[config.mk]
export PLATFORM = asap7
export DESIGN_NAME = fixed_weight_ctrl_flat
export DESIGN_NICKNAME = d
export VERILOG_FILES = /design/src/rtl/fixed_weight_pkg.sv /design/src/rtl/fixed_weight_ctrl_if.sv /design/src/rtl/fixed_weight_ctrl_loc_buf.sv /design/src/rtl/fixed_weight_ctrl.sv /design/src/flat_wrapper.sv
export SDC_FILE = /design/constraint.sdc
export NUM_CORES = 1
export LEC_CHECK = 0
export ABC_AREA = 1
export BUFFER_PORTS_ARGS = -buffer_cell BUFx4_ASAP7_75t_R
export CORE_AREA = 1 1 40.6 40.8
export CORNER = WC
export DETAILED_ROUTE_END_ITERATION = 16
export DIE_AREA = 0 0 41.6 41.8
export PLACE_DENSITY = 0.75
export SKIP_CTS_REPAIR_TIMING = 1
export SYNTH_ARGS = -nofsm -noshare
export SYNTH_HDL_FRONTEND = slang
export SYNTH_SLANG_ARGS = --single-unit
[constraint.sdc]
# times in ps, capacitances in fF
create_clock -name clk -period 1060 [get_ports clk]
set_input_delay 159 -clock clk [delete_from_list [all_inputs] [get_ports clk]]
set_output_delay 159 -clock clk [all_outputs]
set_load 1 [all_outputs]
[src/rtl/fixed_weight_pkg.sv]
// Shared types and parameter sets for the fixed-weight error-vector sequencer.
package fixed_weight_pkg;

    typedef enum logic [2:0] {
        S_IDLE,
        S_CLEAR,
        S_FILL,
        S_GO,
        S_RUN,
        S_DONE
    } fwc_state_e;

    localparam int RETRY_W = 8;

    localparam int N_348864   = 3488;
    localparam int TAU_348864 = 64;
    localparam int M_348864   = 12;

    localparam int N_460896   = 4608;
    localparam int TAU_460896 = 96;
    localparam int M_460896   = 13;

    localparam int N_6688128   = 6688;
    localparam int TAU_6688128 = 128;
    localparam int M_6688128   = 13;

    localparam int N_8192128   = 8192;
    localparam int TAU_8192128 = 128;
    localparam int M_8192128   = 13;

endpackage

[src/rtl/fixed_weight_ctrl_if.sv]
// Control, random-stream and generator handshake bundle for fixed_weight_ctrl.
interface fixed_weight_ctrl_if #(
    parameter int m      = 13,
    parameter int LOGTAU = 7
);
    logic                                  start;
    logic                                  busy;
    logic                                  done;
    logic                                  fail;
    logic [fixed_weight_pkg::RETRY_W-1:0]  retries;
    logic [m-1:0]                          rnd_data;
    logic                                  rnd_valid;
    logic                                  rnd_ready;
    logic                                  gen_init_mem;
    logic                                  gen_start;
    logic                                  gen_ready;
    logic                                  gen_collision;
    logic                                  gen_done;
    logic                                  gen_rd_en;
    logic [LOGTAU-1:0]                     gen_rd_addr;
    logic [m-1:0]                          location;

    modport slave (
        input  start, rnd_data, rnd_valid, gen_ready, gen_collision, gen_done,
               gen_rd_en, gen_rd_addr,
        output busy, done, fail, retries, rnd_ready, gen_init_mem, gen_start,
               location
    );

    modport master (
        output start, rnd_data, rnd_valid, gen_ready, gen_collision, gen_done,
               gen_rd_en, gen_rd_addr,
        input  busy, done, fail, retries, rnd_ready, gen_init_mem, gen_start,
               location
    );
endinterface

[src/rtl/fixed_weight_ctrl_loc_buf.sv]
// TAU x m location register file: one synchronous write port, one registered
// read port with enable (output held when not enabled).
module loc_buf #(
    parameter int m      = 13,
    parameter int TAU    = 96,
    parameter int LOGTAU = 7
) (
    input  logic              clk,
    input  logic              rst,
    input  logic              wr_en_i,
    input  logic [LOGTAU-1:0] wr_addr_i,
    input  logic [m-1:0]      wr_data_i,
    input  logic              rd_en_i,
    input  logic [LOGTAU-1:0] rd_addr_i,
    output logic [m-1:0]      rd_data_o
);
    localparam logic [LOGTAU:0] TAU_C = (LOGTAU + 1)'(TAU);

    logic [m-1:0] mem_q [TAU];
    logic [m-1:0] rd_data_q;

    always_ff @(posedge clk) begin
        if (wr_en_i) begin
            mem_q[wr_addr_i] <= wr_data_i;
        end
    end

    // Indices past TAU-1 have no storage behind them and read back as zero.
    always_ff @(posedge clk or negedge rst) begin
        if (!rst) begin
            rd_data_q <= '0;
        end else if (rd_en_i) begin
            if ({1'b0, rd_addr_i} < TAU_C) begin
                rd_data_q <= mem_q[rd_addr_i];
            end else begin
                rd_data_q <= '0;
            end
        end
    end

    assign rd_data_o = rd_data_q;

endmodule

[src/rtl/fixed_weight_ctrl.sv]
// Sequencer for the fixed-weight error-vector generator: buffers TAU in-range
// locations, runs the generator clear/start handshake and retries on collision.
module fixed_weight_ctrl
    import fixed_weight_pkg::*;
#(
    parameter int m         = 13,
    parameter int N         = 4608,
    parameter int TAU       = 96,
    parameter int LOGTAU    = $clog2(TAU),
    parameter int MAX_RETRY = 255
) (
    input  logic               clk,
    input  logic               rst,
    fixed_weight_ctrl_if.slave bus
);
    localparam logic [LOGTAU:0]    TAU_C   = (LOGTAU + 1)'(TAU);
    localparam logic [m-1:0]       N_C     = m'(N);
    localparam logic [RETRY_W-1:0] MAX_C   = RETRY_W'(MAX_RETRY);
    // When N covers the whole m-bit range, N_C truncates and every word is valid.
    localparam bit                 ALL_IN  = (N >= (2 ** m));

    fwc_state_e         state_q, state_d;
    logic [LOGTAU:0]    fill_cnt_q, fill_cnt_d;
    logic [RETRY_W-1:0] retries_q, retries_d;
    logic               fail_q, fail_d;

    logic               rnd_ready;
    logic               in_range;
    logic               wr_en;

    assign rnd_ready = (state_q == S_FILL) && (fill_cnt_q < TAU_C);
    assign in_range  = ALL_IN || (bus.rnd_data < N_C);

    always_comb begin
        state_d    = state_q;
        fill_cnt_d = fill_cnt_q;
        retries_d  = retries_q;
        fail_d     = fail_q;
        wr_en      = 1'b0;

        case (state_q)
            S_IDLE: begin
                if (bus.start) begin
                    retries_d  = '0;
                    fail_d     = 1'b0;
                    fill_cnt_d = '0;
                    state_d    = S_CLEAR;
                end
            end
            S_CLEAR: state_d = S_FILL;
            S_FILL: begin
                if (bus.rnd_valid && rnd_ready && in_range) begin
                    wr_en      = 1'b1;
                    fill_cnt_d = fill_cnt_q + 1'b1;
                end
                // Look-ahead on the count lets the last word and gen_ready
                // coincide, giving the TAU+2 start-to-gen_start minimum.
                if ((fill_cnt_d == TAU_C) && bus.gen_ready) begin
                    state_d = S_GO;
                end
            end
            S_GO: state_d = S_RUN;
            S_RUN: begin
                if (bus.gen_collision) begin
                    if (retries_q >= MAX_C) begin
                        fail_d  = 1'b1;
                        state_d = S_DONE;
                    end else begin
                        retries_d  = retries_q + 1'b1;
                        fill_cnt_d = '0;
                        state_d    = S_FILL;
                    end
                end else if (bus.gen_done) begin
                    state_d = S_DONE;
                end
            end
            S_DONE:  state_d = S_IDLE;
            default: state_d = S_IDLE;
        endcase
    end

    always_ff @(posedge clk or negedge rst) begin
        if (!rst) begin
            state_q    <= S_IDLE;
            fill_cnt_q <= '0;
            retries_q  <= '0;
            fail_q     <= 1'b0;
        end else begin
            state_q    <= state_d;
            fill_cnt_q <= fill_cnt_d;
            retries_q  <= retries_d;
            fail_q     <= fail_d;
        end
    end

    loc_buf #(
        .m      (m),
        .TAU    (TAU),
        .LOGTAU (LOGTAU)
    ) u_loc_buf (
        .clk       (clk),
        .rst       (rst),
        .wr_en_i   (wr_en),
        .wr_addr_i (fill_cnt_q[LOGTAU-1:0]),
        .wr_data_i (bus.rnd_data),
        .rd_en_i   (bus.gen_rd_en),
        .rd_addr_i (bus.gen_rd_addr),
        .rd_data_o (bus.location)
    );

    assign bus.busy         = (state_q != S_IDLE);
    assign bus.done         = (state_q == S_DONE);
    assign bus.fail         = fail_q;
    assign bus.retries      = retries_q;
    assign bus.rnd_ready    = rnd_ready;
    assign bus.gen_init_mem = (state_q == S_CLEAR);
    assign bus.gen_start    = (state_q == S_GO);

endmodule

[src/flat_wrapper.sv]
// flat-port wrapper written by rule: the top's interface ports become plain ports
module fixed_weight_ctrl_flat import fixed_weight_pkg::*;
#(
    parameter int m         = 13,
    parameter int N         = 4608,
    parameter int TAU       = 96,
    parameter int LOGTAU    = $clog2(TAU),
    parameter int MAX_RETRY = 255
)
  (clk, rst, bus_start, bus_rnd_data, bus_rnd_valid, bus_gen_ready, bus_gen_collision, bus_gen_done, bus_gen_rd_en, bus_gen_rd_addr, bus_busy, bus_done, bus_fail, bus_retries, bus_rnd_ready, bus_gen_init_mem, bus_gen_start, bus_location);
  fixed_weight_ctrl_if #(.m(m), .LOGTAU(LOGTAU)) bus_i ();
  input  logic clk;
  input  logic rst;
  input wire logic [$bits(bus_i.start)-1:0] bus_start;
  input wire logic [$bits(bus_i.rnd_data)-1:0] bus_rnd_data;
  input wire logic [$bits(bus_i.rnd_valid)-1:0] bus_rnd_valid;
  input wire logic [$bits(bus_i.gen_ready)-1:0] bus_gen_ready;
  input wire logic [$bits(bus_i.gen_collision)-1:0] bus_gen_collision;
  input wire logic [$bits(bus_i.gen_done)-1:0] bus_gen_done;
  input wire logic [$bits(bus_i.gen_rd_en)-1:0] bus_gen_rd_en;
  input wire logic [$bits(bus_i.gen_rd_addr)-1:0] bus_gen_rd_addr;
  output wire logic [$bits(bus_i.busy)-1:0] bus_busy;
  output wire logic [$bits(bus_i.done)-1:0] bus_done;
  output wire logic [$bits(bus_i.fail)-1:0] bus_fail;
  output wire logic [$bits(bus_i.retries)-1:0] bus_retries;
  output wire logic [$bits(bus_i.rnd_ready)-1:0] bus_rnd_ready;
  output wire logic [$bits(bus_i.gen_init_mem)-1:0] bus_gen_init_mem;
  output wire logic [$bits(bus_i.gen_start)-1:0] bus_gen_start;
  output wire logic [$bits(bus_i.location)-1:0] bus_location;
  assign bus_i.start = bus_start;
  assign bus_i.rnd_data = bus_rnd_data;
  assign bus_i.rnd_valid = bus_rnd_valid;
  assign bus_i.gen_ready = bus_gen_ready;
  assign bus_i.gen_collision = bus_gen_collision;
  assign bus_i.gen_done = bus_gen_done;
  assign bus_i.gen_rd_en = bus_gen_rd_en;
  assign bus_i.gen_rd_addr = bus_gen_rd_addr;
  assign bus_busy = bus_i.busy;
  assign bus_done = bus_i.done;
  assign bus_fail = bus_i.fail;
  assign bus_retries = bus_i.retries;
  assign bus_rnd_ready = bus_i.rnd_ready;
  assign bus_gen_init_mem = bus_i.gen_init_mem;
  assign bus_gen_start = bus_i.gen_start;
  assign bus_location = bus_i.location;
  fixed_weight_ctrl #(.m(m), .N(N), .TAU(TAU), .LOGTAU(LOGTAU), .MAX_RETRY(MAX_RETRY)) u_core (.clk(clk), .rst(rst), .bus(bus_i));
endmodule
### Yosys cells after proc, flatten, opt, wreduce, memory -nomap -nowiden

Memory sizes are Yosys's and may differ from the RTL's.
Index checks and enable logic that the tools add are counted.

* bits in registers: 33
* RAM bits: 1248
* output and inout bits: 27
* word-level logic and storage cells: 60
* memories: 1

* $add $sub $neg: 2
* magnitude comparators: 4
* equal/unequal tests: 12
* multiplexer cells: 24
* reductions and logical operators: 12

Memory list
* u_core.u_loc_buf.mem_q: words 96, bits a word 13, rd ports 1, clocked after memory_dff 0, wr ports 1, line fixed_weight_ctrl_loc_buf.sv:19 `logic [m-1:0] mem_q [TAU];`

Operators by type and width (count)
* $mux 8: 7
* $pmux 8 s3: 1
* $add 8x1->8 const B: 2
* $pmux 8 s2: 1
* $mux 3: 5
* $pmux 3 s5: 1
* $lt 13x13->1 const B: 1
* $mux 13: 1
* $reduce_and 4->1: 3
* $eq 8x7->1 const B: 1
* $ge 8x8->1 const B: 1
* $lt 8x7->1 const B: 1
* $ne 2x2->1 const B: 4
* $lt 7x7->1 const B: 1
* $mux 1: 7
* $eq 3x2->1 const B: 2
* $eq 3x3->1 const B: 2
* $reduce_bool 3->1: 2
* $logic_and 1x1->1: 4
* $eq 3x1->1 const B: 1
* $logic_not 3->1: 1
* $ne 3x3->1 const B: 1
* $reduce_and 3->1: 1
* $ne 2x1->1 const B: 1
* 2 further kinds: 2

### Longest topological paths before layout

Gate-level depths: netlist of the first run.

* depth after elaboration: 10
* gate-level depth with buffers: 12

### Modules after synthesis

A second synthesis of the first run with hierarchy kept.

* cell total of the unflattened synthesis: 7023
* area total of the unflattened synthesis: 934.665 sq um

By module, submodules not included
* loc_buf: instances 1, cells an instance 6852, area each 912.446 sq um
* fixed_weight_ctrl: instances 1, cells an instance 171, area each 22.220 sq um

### Worst setup path after synthesis of the first run

No wires, ideal clock.

* kind: input to register
* from: input bus_rnd_data[11]
* to: memory u_core.u_loc_buf.mem_q[61][5]
* arrival: 544.6 ps
* setup slack: 487.1 ps
* stages: 11
* path buffers: 3
* cells stage by stage: INVx2 AND3x1 OAI21x1 NOR2x2 BUFx6f AND3x1 BUFx6f NAND2x2 BUFx3 NAND2x1 OA21x2

* cells in the longest elaborated chain, start to end: 6

Ends and longest elaborated chain
* start: declaration: line flat_wrapper.sv:15 `input wire logic [$bits(bus_i.rnd_data)-1:0] bus_rnd_data;`
* $lt 13x13->1: line fixed_weight_ctrl.sv:32 `assign in_range = ALL_IN || (bus.rnd_data < N_C);`
* $logic_and 1x1->1: line fixed_weight_ctrl.sv:52 `if (bus.rnd_valid && rnd_ready && in_range) begin`
* $mux 1: line fixed_weight_ctrl.sv:52
* $mux 1: line fixed_weight_ctrl.sv:41 `case (state_q)`
* $mux 1: line fixed_weight_ctrl_loc_buf.sv:23 `if (wr_en_i) begin`
* $mux 1 (not written as such): line fixed_weight_ctrl_loc_buf.sv:24 `mem_q[wr_addr_i] <= wr_data_i;`
* end: declaration: line fixed_weight_ctrl_loc_buf.sv:19

Every way passes these cells.

### Worst setup path after layout of the first run

* from: register u_core.fill_cnt_q[0]
* to: memory u_core.u_loc_buf.mem_q[23][2]

* cells in the longest elaborated chain, start to end: 8

Ends and longest elaborated chain
* start: declaration: line fixed_weight_ctrl.sv:23 `logic [LOGTAU:0] fill_cnt_q, fill_cnt_d;`
* start signal: assignment: line fixed_weight_ctrl.sv:90 `fill_cnt_q <= fill_cnt_d;`
* $lt 8x7->1: line fixed_weight_ctrl.sv:31 `assign rnd_ready = (state_q == S_FILL) && (fill_cnt_q < TAU_C);`
* $logic_and 1x1->1: line fixed_weight_ctrl.sv:31
* $logic_and 1x1->1 (2 in a row): line fixed_weight_ctrl.sv:52
* $mux 1: line fixed_weight_ctrl.sv:52
* $mux 1: line fixed_weight_ctrl.sv:41
* $mux 1: line fixed_weight_ctrl_loc_buf.sv:23
* $mux 1 (not written as such): line fixed_weight_ctrl_loc_buf.sv:24

Several ways; a longest one is shown, not always the timed one.

==> flow_summary.ini, run 1 <==
[clock_tree]
cts_root_buf = BUFx8
clock_sinks = 1281
clk_path_buf_depth = 3
cts_buffers = 73
clk_pin_slew_ps = 24
clkLatencyLatePin_ps = 153
cts_tree = done
htreeDepth = 3

[routing]
viasPerCell = 8.374
ant_nets = 0
vias = 59050
drt_wl_total_microns = 20100
firstDrtPassIters = 4
drt_iter0_drc = 1151
drc = 0
wl_per_cell_microns = 2.851

[global_routing]
grt_pass1_vias = 52080
grt_max_degree = 79
grt_usage = 0.1365
grt_pass1_wl_microns = 30110
overflow = 0

[timing]
min_period_ps = 827.3
skew_ps = 15.74
setup_violations = 0
finalMaxSlewViolations = 0
tns_ps = 0
hold_viol_final = 0
maxSlewHeadroom = 0.1117
worstMarginPinSlew_ps = 284.3
timing.fmax_ghz = 1.209
rsz0062_at_grt = false
timing.final.crit_share = 0.7805
worst_slack_ps = 232.7
whs_ps = 31.72

[power]
ir_drop_mv = 1.098
p_leak_nw = 11210
p_per_area_nw_per_um2 = 2487

[synthesis]
yosys_warnings = 1
synth_common_cells = NOR2x1, AO21x1, DFFHQNx1
synth-seq-area-share = 0.4110
synth.avg_cell_area_sq_um = 0.1328
netlist.area_leader.share = 0.3973
synth_flop_cell = DFFHQNx1
ys_types = 36
ys_ff_latch = 1281
synth_area_sq_um = 915.9
yosys-top-cells-area = DFFHQNx1, NOR2x1, AO21x1, OAI21x1, AOI211x1
async_reset_ff_frac = 0.02576
yosysTopAreaCell = DFFHQNx1
synthCells = 6895
synth_most_common_cell = NOR2x1

[place]
hpwlAfterDp_microns = 12420
io_buffers = 54
place_ws_ps = 203.4
place.gp.congestion = 0.5864

[floorplanning]
core_sq_um = 1569
die_w_microns = 41.60
die_area_sq_um = 1739
die_y_microns = 41.80
initial_core_util = 0.5838
pin_count = 55
placement_rows = 147

[final_layout]
area_delta_synth_final_pct = 1.743
nets = 6654
final-seq-area_sq_um = 376.4
multi_input_area_sq_um = 482.4
drive_gt1_frac = 0.1612
nFillCells = 7764
antenna_cells = 0

[worst_setup_path]
crit_path_end_kind = flip-flop
arrival_ps = 950
crit_fanout = 14
cp.required_ps = 1183
startpoint_type = flip-flop
r2r_slack_ps = 233
path_class = flip-flop to flip-flop

[outcome]
outcome = finished clean

[hold_path]
hp-class = input port to asynchronous set/reset pin

[run]
maxCapViolations = 0
through the flow:
step | utilization | cell area (sq um) | total power, mW | std cells
detailed placement | 0.5736 | 899.8 | 1.494 | 6917
global placement | 0.5736 | 899.8 | 1.492 | 6917
CTS | 0.5936 | 931.3 | 2.316 | 7049
global route | 0.5940 | 931.9 | 2.363 | 7051
finish | 0.5940 | 931.9 | 2.317 | 7051
floorplan | - | 917.3 | 1.440 | 6927
metal layers:
| layer | track usage | vias to the layer above | wire length (microns) |
|---|---|---|---|
| M1 | - | 22380 | - |
| M2 | 0.3442 | 33380 | 7796 |
| M3 | 0.2839 | 3097 | 10030 |
| M4 | 0.02103 | 187 | 2008 |
| M5 | 0.01385 | 4 | 268 |
| M6 | 0 | 2 | 2 |
| M7 | 0 | - | 0 |
flip-flops by register name, indices dropped and copies added (netlist names):
| register | flops |
|---|---|
| u_core.u_loc_buf.mem_q | 1248 |
| u_core.u_loc_buf.rd_data_o | 13 |
| u_core.bus.retries | 8 |
| u_core.fill_cnt_q | 8 |
| u_core.state_q | 3 |
| u_core.bus.fail | 1 |
where the power goes:
part	total, mW	internal (mW)	switching [mW]
clock network	0.858	0.461	0.396
logic	0.286	0.0960	0.183
registers	1.17	1.15	0.0157
layout by cell type (no fill, tap or decap), drive strengths merged:
master	count
AND2	415
AND3	28
AND4	1
AO21	1270
AO221	1
AOI21	308
AOI211	303
AOI221	17
BUF	356
CKINVDC	2
DFFASRHQN	33
DFFHQN	1248
INV	160
NAND2	392
NAND3	8
NOR2	1368
NOR3	3
OA21	195
OAI21	487
OAI22	4
OR2	39
OR3	6
TIEHI	33
XNOR2	1
XOR2	5
final cells by class:
class | instances | area share
multi-input combinational | 4851 | 0.5177
inverter | 150 | 0.007432
sequential | 1281 | 0.4039
tap | 368 | 0.01151
clock buffer | 120 | 0.03212
timing repair buffer | 236 | 0.02417
clock inverter | 12 | 0.001611
tie | 33 | 0.001549
cell families after synthesis:
logic type | Yosys count | synth area share
flip-flops | 1281 | 0.4110
XOR/XNOR | 6 | 0.001051
AND/OR/NAND/NOR | 2260 | 0.2187
other | 1 | 0.00004775
buffers and inverters | 762 | 0.06229
AO/OA/AOI/OAI | 2585 | 0.3069
path summary, 6_finish.rpt:
kind,start,end,cells past startpoint
min in group clk,bus_gen_collision,u_core.state_q[0],4
hold reg to reg,u_core.u_loc_buf.mem_q[63][8],u_core.u_loc_buf.mem_q[63][8],1
max in group asynchronous,rst,u_core.u_loc_buf.rd_data_o[1],1
setup / recovery,u_core.fill_cnt_q[0],u_core.u_loc_buf.mem_q[23][2],8
setup reg to reg,u_core.fill_cnt_q[0],u_core.u_loc_buf.mem_q[23][2],8
hold / removal,rst,u_core.bus.fail,1
critical path, cell delays in order, from the launching register on:
cell,delay (ps)
DFFASRHQNx1,129
INVx2,50
NAND2x1,55
NOR2x1,87
INVx1,163
NOR2x1,153
BUFx2,97
NOR2x1,23
AO21x1,28
No activity file was read; power rests on OpenSTA's default activity.
==> inputs of run 2 (changes only) <==
==> constraint.sdc (replaced) <==
# times in ps, capacitances in fF
create_clock -name clk -period 851 [get_ports clk]
set_input_delay 127.65 -clock clk [delete_from_list [all_inputs] [get_ports clk]]
set_output_delay 127.65 -clock clk [all_outputs]
set_load 1 [all_outputs]
==> flow_summary.ini, run 2 (same netlist as run 1, synthesis figures left out) <==
[timing]
tns_ps = 0
timing.fmax_ghz = 1.382
min_period_ps = 723.5
rsz0062_at_grt = false
timing.final.crit_share = 0.8502
whs_ps = 17.13
setup_violations = 0
worstMarginPinSlew_ps = 261.5
finalMaxSlewViolations = 0
skew_ps = 16.54
maxSlewHeadroom = 0.1829
hold_viol_final = 0

[outcome]
outcome = finished clean

[clock_tree]
clock_sinks = 1281
clk_pin_slew_ps = 26
cts_root_buf = BUFx8
htreeDepth = 3
cts_buffers = 71
cts_tree = done
clk_path_buf_depth = 3
clkLatencyLatePin_ps = 154

[worst_setup_path]
crit_path_end_kind = flip-flop
path_class = flip-flop to flip-flop
cp_slowest_cell = DFFASRHQNx1
path_buf_inv = 4
crit_chain = INVx2 > NAND2x1 > NOR2x1 > INVx1 > BUFx2 > NOR2x1 > BUFx2 > NOR2x1 > AO21x1
startpoint_type = flip-flop
rr_worst_depth = 9
r2r_start = u_core.fill_cnt_q[0]
crit_family = buffers and inverters
crit_path_max_incr_delay_ps = 132
cp.required_ps = 975
crit_fanout = 26
arrival_ps = 848
r2r_slack_ps = 127
rr_endpoint = u_core.u_loc_buf.mem_q[35][9]
path_common_cell = NOR2x1

[global_routing]
grt_pass1_vias = 51890
overflow = 0
grt_max_degree = 78
grt_pass1_wl_microns = 30260
grt_usage = 0.1376

[floorplanning]
placement_rows = 147
die_y_microns = 41.80
initial_core_util = 0.5838
core_sq_um = 1569
die_area_sq_um = 1739
die_w_microns = 41.60
pin_count = 55

[routing]
vias = 59010
m4_length_microns = 2135
wl_m3_microns = 9929
wl_m2_microns = 7827
top_layer = M5
firstDrtPassIters = 5
drc = 0
viasPerCell = 8.344
drt_wl_total_microns = 20220
wl_per_cell_microns = 2.859
drt_iter0_drc = 1335
ant_nets = 0

[power]
pwr-share-seq = 0.514
power_mw = 2.841
internal-power_mw = 2.095
p_clk_frac = 0.361
p_leak_nw = 11220
p_comb_frac = 0.125
ir_drop_mv = 2.116
switching_share = 0.2586
p_per_area_nw_per_um2 = 3048
p_sw_mw = 0.7349

[final_layout]
area_delta_synth_final_pct = 1.780
final_area_sq_um = 932.2
layout_common_cells = NOR2x1, AO21x1, DFFHQNx1
drive_gt1_frac = 0.1638
largest-register = u_core.u_loc_buf.mem_q
fin_util = 0.5942
antenna_cells = 0
largest_reg_flops = 1248
nets = 6680
mostFrequentLayoutCell = NOR2x1

[place]
placed_area_sq_um = 903.0
hpwlAfterDp_microns = 12690
place.gp.congestion = 0.5865
io_buffers = 54

[hold_path]
hp-class = input port to asynchronous set/reset pin

[run]
maxCapViolations = 0
-- run 2: changes by cell type in the layout (fill, tap and decap cells not counted), moves of 3 or more --
cell     previous run  this run
BUFx16f            71        64
BUFx2             110       134
BUFx3              40        26
BUFx4f             12        15
BUFx5              25        28
BUFx6f             17        32
BUFx8              12         9
INVx8               0         4
-- run 2: power groups by stage --
stage               Combinational [mW]  Sequential, mW  Clock, mW
floorplan                        0.287            1.50          0
finish                           0.355            1.46       1.03
global route                     0.371            1.46       1.07
detailed placement               0.353            1.51          0
global placement                 0.351            1.51          0
CTS                              0.354            1.46       1.03
-- run 2: worst max-delay path by stage --
stage | from | endpoint | cells after the start
CTS | u_core.fill_cnt_q[0] | u_core.u_loc_buf.mem_q[35][9] | 9
floorplan | bus_rnd_data[11] | u_core.u_loc_buf.mem_q[61][5] | 11
global route | u_core.fill_cnt_q[0] | u_core.u_loc_buf.mem_q[11][1] | 9
detailed placement | bus_rnd_data[11] | u_core.u_loc_buf.mem_q[61][2] | 9
global placement | bus_rnd_data[11] | u_core.u_loc_buf.mem_q[59][1] | 10
finish | u_core.fill_cnt_q[0] | u_core.u_loc_buf.mem_q[35][9] | 9
-- run 2: per-layer routing --
layer / track usage / vias to the layer above
M4: 0.02649 / 222
M1: - / 22430
M6: 0 / 0
M7: 0 / -
M5: 0.01612 / 0
M2: 0.3448 / 33150
M3: 0.2821 / 3216
-- run 2: metrics by stage --
| step | cells | setup WS, ps |
|---|---|---|
| floorplan | 6927 | 309.5 |
| global placement | 6946 | 87.98 |
| detailed placement | 6946 | 79.60 |
| CTS | 7071 | 138.2 |
| global route | 7072 | 110.8 |
| finish | 7072 | 127.5 |
-- run 2: cell type report --
class                      count  area (sq um)
tap                          368         10.73
sequential                  1281         376.4
clock inverter                12         1.196
multi-input combinational   4851         482.4
clock buffer                 113         28.01
inverter                     150         6.926
tie                           33         1.443
fill                        7909         636.6
timing repair buffer         264         25.09
-- run 2: worst register-to-register path: stages, from the launching register on --
cell	delay, ps
DFFASRHQNx1	132
INVx2	52
NAND2x1	54
NOR2x1	45
INVx1	108
BUFx2	97
NOR2x1	36
BUFx2	89
NOR2x1	50
AO21x1	31
